## src/rtl/cu_phase_seq.sv

```systemverilog
// cu_phase_seq: multicycle phase sequencer and instruction-class decoder
//   in : clk, clr (sync, active-high), Op/IRFunc (IR fields), OV (ALU overflow), mem_rdy
//   out: P0..P4 one-hot phases, P idle/halt, Func ALU code, OP00/IRFunc22 decodes,
//        ov_abort pulse, illegal (sticky), instr_cnt retired-instruction counter
module cu_phase_seq #(
  parameter int          CNT_W    = 16,
  parameter logic [5:0]  ADD_FUNC = 6'b100000,
  parameter logic [5:0]  SUB_FUNC = 6'b100010
) (
  input  logic             clk,
  input  logic             clr,
  input  logic [5:0]       Op,
  input  logic [5:0]       IRFunc,
  input  logic             OV,
  input  logic             mem_rdy,
  output logic             P0,
  output logic             P1,
  output logic             P2,
  output logic             P3,
  output logic             P4,
  output logic             P,
  output logic [5:0]       Func,
  output logic             OP00,
  output logic             IRFunc22,
  output logic             ov_abort,
  output logic             illegal,
  output logic [CNT_W-1:0] instr_cnt
);
  typedef enum logic [2:0] {IDLE, S0, S1, S2, S3, S4, HALT} state_t;
  state_t r_state, w_next;
  logic [5:0] r_ph;
  logic r_ov_abort, r_illegal;
  logic [CNT_W-1:0] r_cnt;
  logic w_rt, w_lw, w_sw, w_ad, w_beq, w_j, w_br, w_mem, w_known, w_trap, w_abort, w_retire;
  assign w_rt    = Op == 6'b000000;
  assign w_lw    = Op == 6'b100011;
  assign w_sw    = Op == 6'b101011;
  assign w_ad    = Op == 6'b001000;
  assign w_beq   = Op == 6'b000100;
  assign w_j     = Op == 6'b000010;
  assign w_br    = w_beq | w_j;
  assign w_mem   = w_lw | w_sw;
  assign w_known = w_rt | w_mem | w_ad | w_br;
  // only add/sub R-types and addi can overflow-trap
  assign w_trap  = (w_rt & (IRFunc == ADD_FUNC | IRFunc == SUB_FUNC)) | w_ad;
  assign w_abort = r_state == S2 & ~w_br & w_trap & OV;
  assign w_retire = r_state == S4 | (r_state == S2 & w_br) | (r_state == S3 & w_sw & mem_rdy);
  always_comb begin
    w_next = r_state == IDLE ? S0 :
             r_state == S0   ? (mem_rdy ? S1 : S0) :
             r_state == S1   ? (w_known ? S2 : HALT) :
             r_state == S2   ? ((w_br | (w_trap & OV)) ? S0 : S3) :
             r_state == S3   ? (!w_mem ? S4 : !mem_rdy ? S3 : w_sw ? S0 : S4) :
             r_state == S4   ? S0 : HALT;
  end
  // strobes are registered alongside the state so they come straight from flops
  always_ff @(posedge clk) begin
    if (clr) begin
      r_state    <= IDLE;
      r_ph       <= 6'b100000;
      r_ov_abort <= 1'b0;
      r_illegal  <= 1'b0;
      r_cnt      <= '0;
    end else begin
      r_state    <= w_next;
      r_ph       <= {w_next == IDLE | w_next == HALT, w_next == S4, w_next == S3,
                     w_next == S2, w_next == S1, w_next == S0};
      r_ov_abort <= w_abort;
      r_illegal  <= r_illegal | (r_state == S1 & ~w_known);
      r_cnt      <= r_cnt + CNT_W'(w_retire);
    end
  end
  assign {P, P4, P3, P2, P1, P0} = r_ph;
  assign ov_abort  = r_ov_abort;
  assign illegal   = r_illegal;
  assign instr_cnt = r_cnt;
  assign Func      = w_rt ? IRFunc : (w_mem | w_ad) ? ADD_FUNC : w_beq ? SUB_FUNC : 6'b000000;
  assign OP00      = w_rt;
  assign IRFunc22  = IRFunc == ADD_FUNC;
endmodule

```

## config.mk

```make
export PLATFORM = ihp-sg13g2
export DESIGN_NAME = cu_phase_seq
export DESIGN_NICKNAME = d
export VERILOG_FILES = /design/src/rtl/cu_phase_seq.sv
export SDC_FILE = /design/constraint.sdc
export NUM_CORES = 1
export LEC_CHECK = 0
export BUFFER_PORTS_ARGS = -buffer_cell sg13g2_buf_2
export CORE_UTILIZATION = 45
export CTS_BUF_LIST = sg13g2_buf_8
export DETAILED_ROUTE_END_ITERATION = 16
export PLACE_DENSITY = 0.85
export SYNTH_ARGS = -nofsm -noshare
export SYNTH_HDL_FRONTEND = slang
export SYNTH_SLANG_ARGS = --single-unit
```

## constraint.sdc

```tcl
create_clock -name clk -period 1.4 [get_ports clk]
set_clock_uncertainty 0.2 [all_clocks]
set_input_delay 0.14 -clock clk [delete_from_list [all_inputs] [get_ports clk]]
set_output_delay 0.14 -clock clk [all_outputs]
set_load 0.03 [all_outputs]
```

==> impl_metrics.ini <==
[power]
powerDensity_mw_per_mm2 = 443
p_leak_nw = 143
ir_worst_vdd_v = 0.00283

[synthesis]
yosysWarnings = 1
synth_cell_types = 27
ys_ff_latch = 27
syn_area_per_cell_sq_um = 15.9
synthCells = 173
synthesis.area_sq_mm = 0.00275
ys_seq_area_share_pct = 48.0

[clock_network]
clockBufferDepth = 2
ctsHtreeMaxLevel = 2
cts-root-buf = buf_8
cts.clk_slew.worst_paths_ns = 0.03
cts_tree = built
clock_sinks = 27
cts_made_buffers = 5
clkLatencyLatePin_ns = 0.14

[global_route]
grt_overflow = 0
grt_pass1_wl_um = 9210
grt_pass1_vias = 1506
antenna_found_initial = 0
grt_usage_pct = 6.37
grt_max_degree = 9

[detailed_routing]
vias = 1521
antenna_left = 0
wire_per_inst_um = 19.5
drt_iter0_markers = 84
viasPerCell = 5.10
routed_wl_um = 5800
drc = 0
dr.pass1.iters = 4

[final_layout]
drive_gt1_share_pct = 24.2
final_common_cell = buf_2
area_growth_pct = 41.2
multiInputGateArea_sq_mm = 0.00131
fillers = 306
regArea_sq_mm = 0.00132
nets = 315
n_antenna_cell = 0
final_cell_mix = buf_2 (53), buf_1 (42), tiehi (27), nor2_1 (26), dfrbpq_1 (26)

[worst_setup_path]
timing.rr.start = r_state[1]
path_class = register to register
ff2ff_setup_slack_ns = -0.03
startpoint_type = register
startpoint = r_state[1]
crit_required_ns = 1.23
critPathCapture = instr_cnt[8]
arrival_ns = 1.26
endpoint_kind = register
r2r-end = instr_cnt[8]
cp_max_fo = 8
rr_worst_depth = 9

[die]
dieArea_sq_mm = 0.0128
fp.dieH_um = 113
core_area_sq_mm = 0.00588
io_pins = 48
start_util_pct = 46.9
tap_cells = 0
rows = 20
die_w_um = 113

[timing]
rsz0062_at_grt = yes
fin_hold_ws_ns = 0.0867
fanout_violations = 0
worst_slew_pin_slew_ns = 0.214
finalHoldViolations = 0
final_max_slew_viol_count = 0
fin_crit_sh_pct = 102
finalSetupViolations = 9
fin_setup_tns_ns = -0.167
fmax_mhz = 697
min_period_ns = 1.43
slew_headroom_pct = 91.5
worst_slack_ns = -0.0342

[flow_run]
maxCapViolCount = 0

[run_status]
violations = setup timing
status = finished with violations

[hold_path]
hold_class = register to register
min_path_cells = 2

[placement]
place_ws_ns = -0.0909
gp_congestion = 0.478
hpwlAfterDp_um = 4470
io_buffers = 47
logic make-up after synthesis:
| kind of cell | Yosys count | synth area share (%) |
|---|---|---|
| simple gates | 95 | 31.5 |
| flops | 27 | 48.0 |
| compound gates | 20 | 7.51 |
| xor+xnor | 15 | 7.91 |
| buf+inv | 15 | 4.81 |
| other cells | 1 | 0.264 |
cell type report:
cell class / count / area share [%]
timing repair buffer: 100 / 22.8
sequential: 27 / 34.1
clock inverter: 1 / 0.140
clock buffer: 5 / 3.03
inverter: 8 / 1.12
multi-input combinational: 130 / 33.8
tie: 27 / 5.04
state kept, by name (all words and copies together), names as in the netlist:
name,count
ov_abort,1
r_ph,6
instr_cnt,16
r_state,3
illegal,1
stage by stage:
| stage | cell area, sq um | total power, mW | instances | util (%) |
|---|---|---|---|---|
| floorplan | 2940 | 1.19 | 199 | - |
| global placement | 3590 | 1.25 | 280 | 61.0 |
| detailed placement | 3590 | 1.26 | 280 | 61.0 |
| CTS | 3830 | 1.72 | 294 | 65.2 |
| global route | 3890 | 1.78 | 298 | 66.1 |
| finish | 3890 | 1.72 | 298 | 66.1 |
timing repair:
| action | in CTS | in global routing |
|---|---|---|
| hold buffers | 1 | 0 |
| hold endpoints to repair | 2 | 0 |
| pin swaps | 3 | 4 |
| gates resized for setup | 9 | 6 |
| setup buffers | 7 | 6 |
| setup endpoints to repair | 14 | 21 |
| gates cloned | 0 | 0 |
cell usage after synthesis:
cell type	count	area share [%]
nand2b_1	8	2.6
buf_4	3	1.6
or2_1	7	2.3
a221oi_1	3	1.6
xor2_1	3	1.6
and2_1	7	2.3
nand3b_1	3	1.4
nor3_1	9	3.0
a21oi_1	7	2.3
buf_8	1	0.86
dfrbpq_1	27	48
tiehi	1	0.26
inv_1	8	1.6
a22oi_1	1	0.39
o21ai_1	7	2.3
nor4_2	3	2.4
and4_1	1	0.53
nand4_1	2	0.79
nand3_1	4	1.3
nand2_2	1	0.40
nor2b_1	4	1.3
buf_1	3	0.79
nor4_1	8	3.2
nand2_1	10	2.6
a21o_1	2	0.92
xnor2_1	12	6.3
nor2_1	28	7.4
critical path: stages (launching register included):
cell and delay (ns):
dfrbpq_2 0.20, buf_2 0.08, nand2b_1 0.08, nor4_2 0.12, a221oi_1 0.12, buf_4 0.13, buf_8 0.09, nor4_2 0.14
xnor2_1 0.12, nor2_1 0.04
worst min-delay path by stage:
stage / from / to
after floorplan: mem_rdy / r_ph[1]
after global placement: illegal / illegal
after detailed placement: illegal / illegal
after CTS: illegal / illegal
after global routing: illegal / illegal
final: illegal / illegal
report_power, final:
group	switching [mW]	internal (mW)
clock network	0.180	0.266
logic	0.111	0.0809
registers	0.00822	1.08
per-layer routing:
layer	global-route usage, %	routed length [um]
Metal2	17.8	3430
Metal3	8.74	2160
Metal4	0.0757	209
Metal5	0	0
Note: power is estimated with default switching activity, not from simulation.
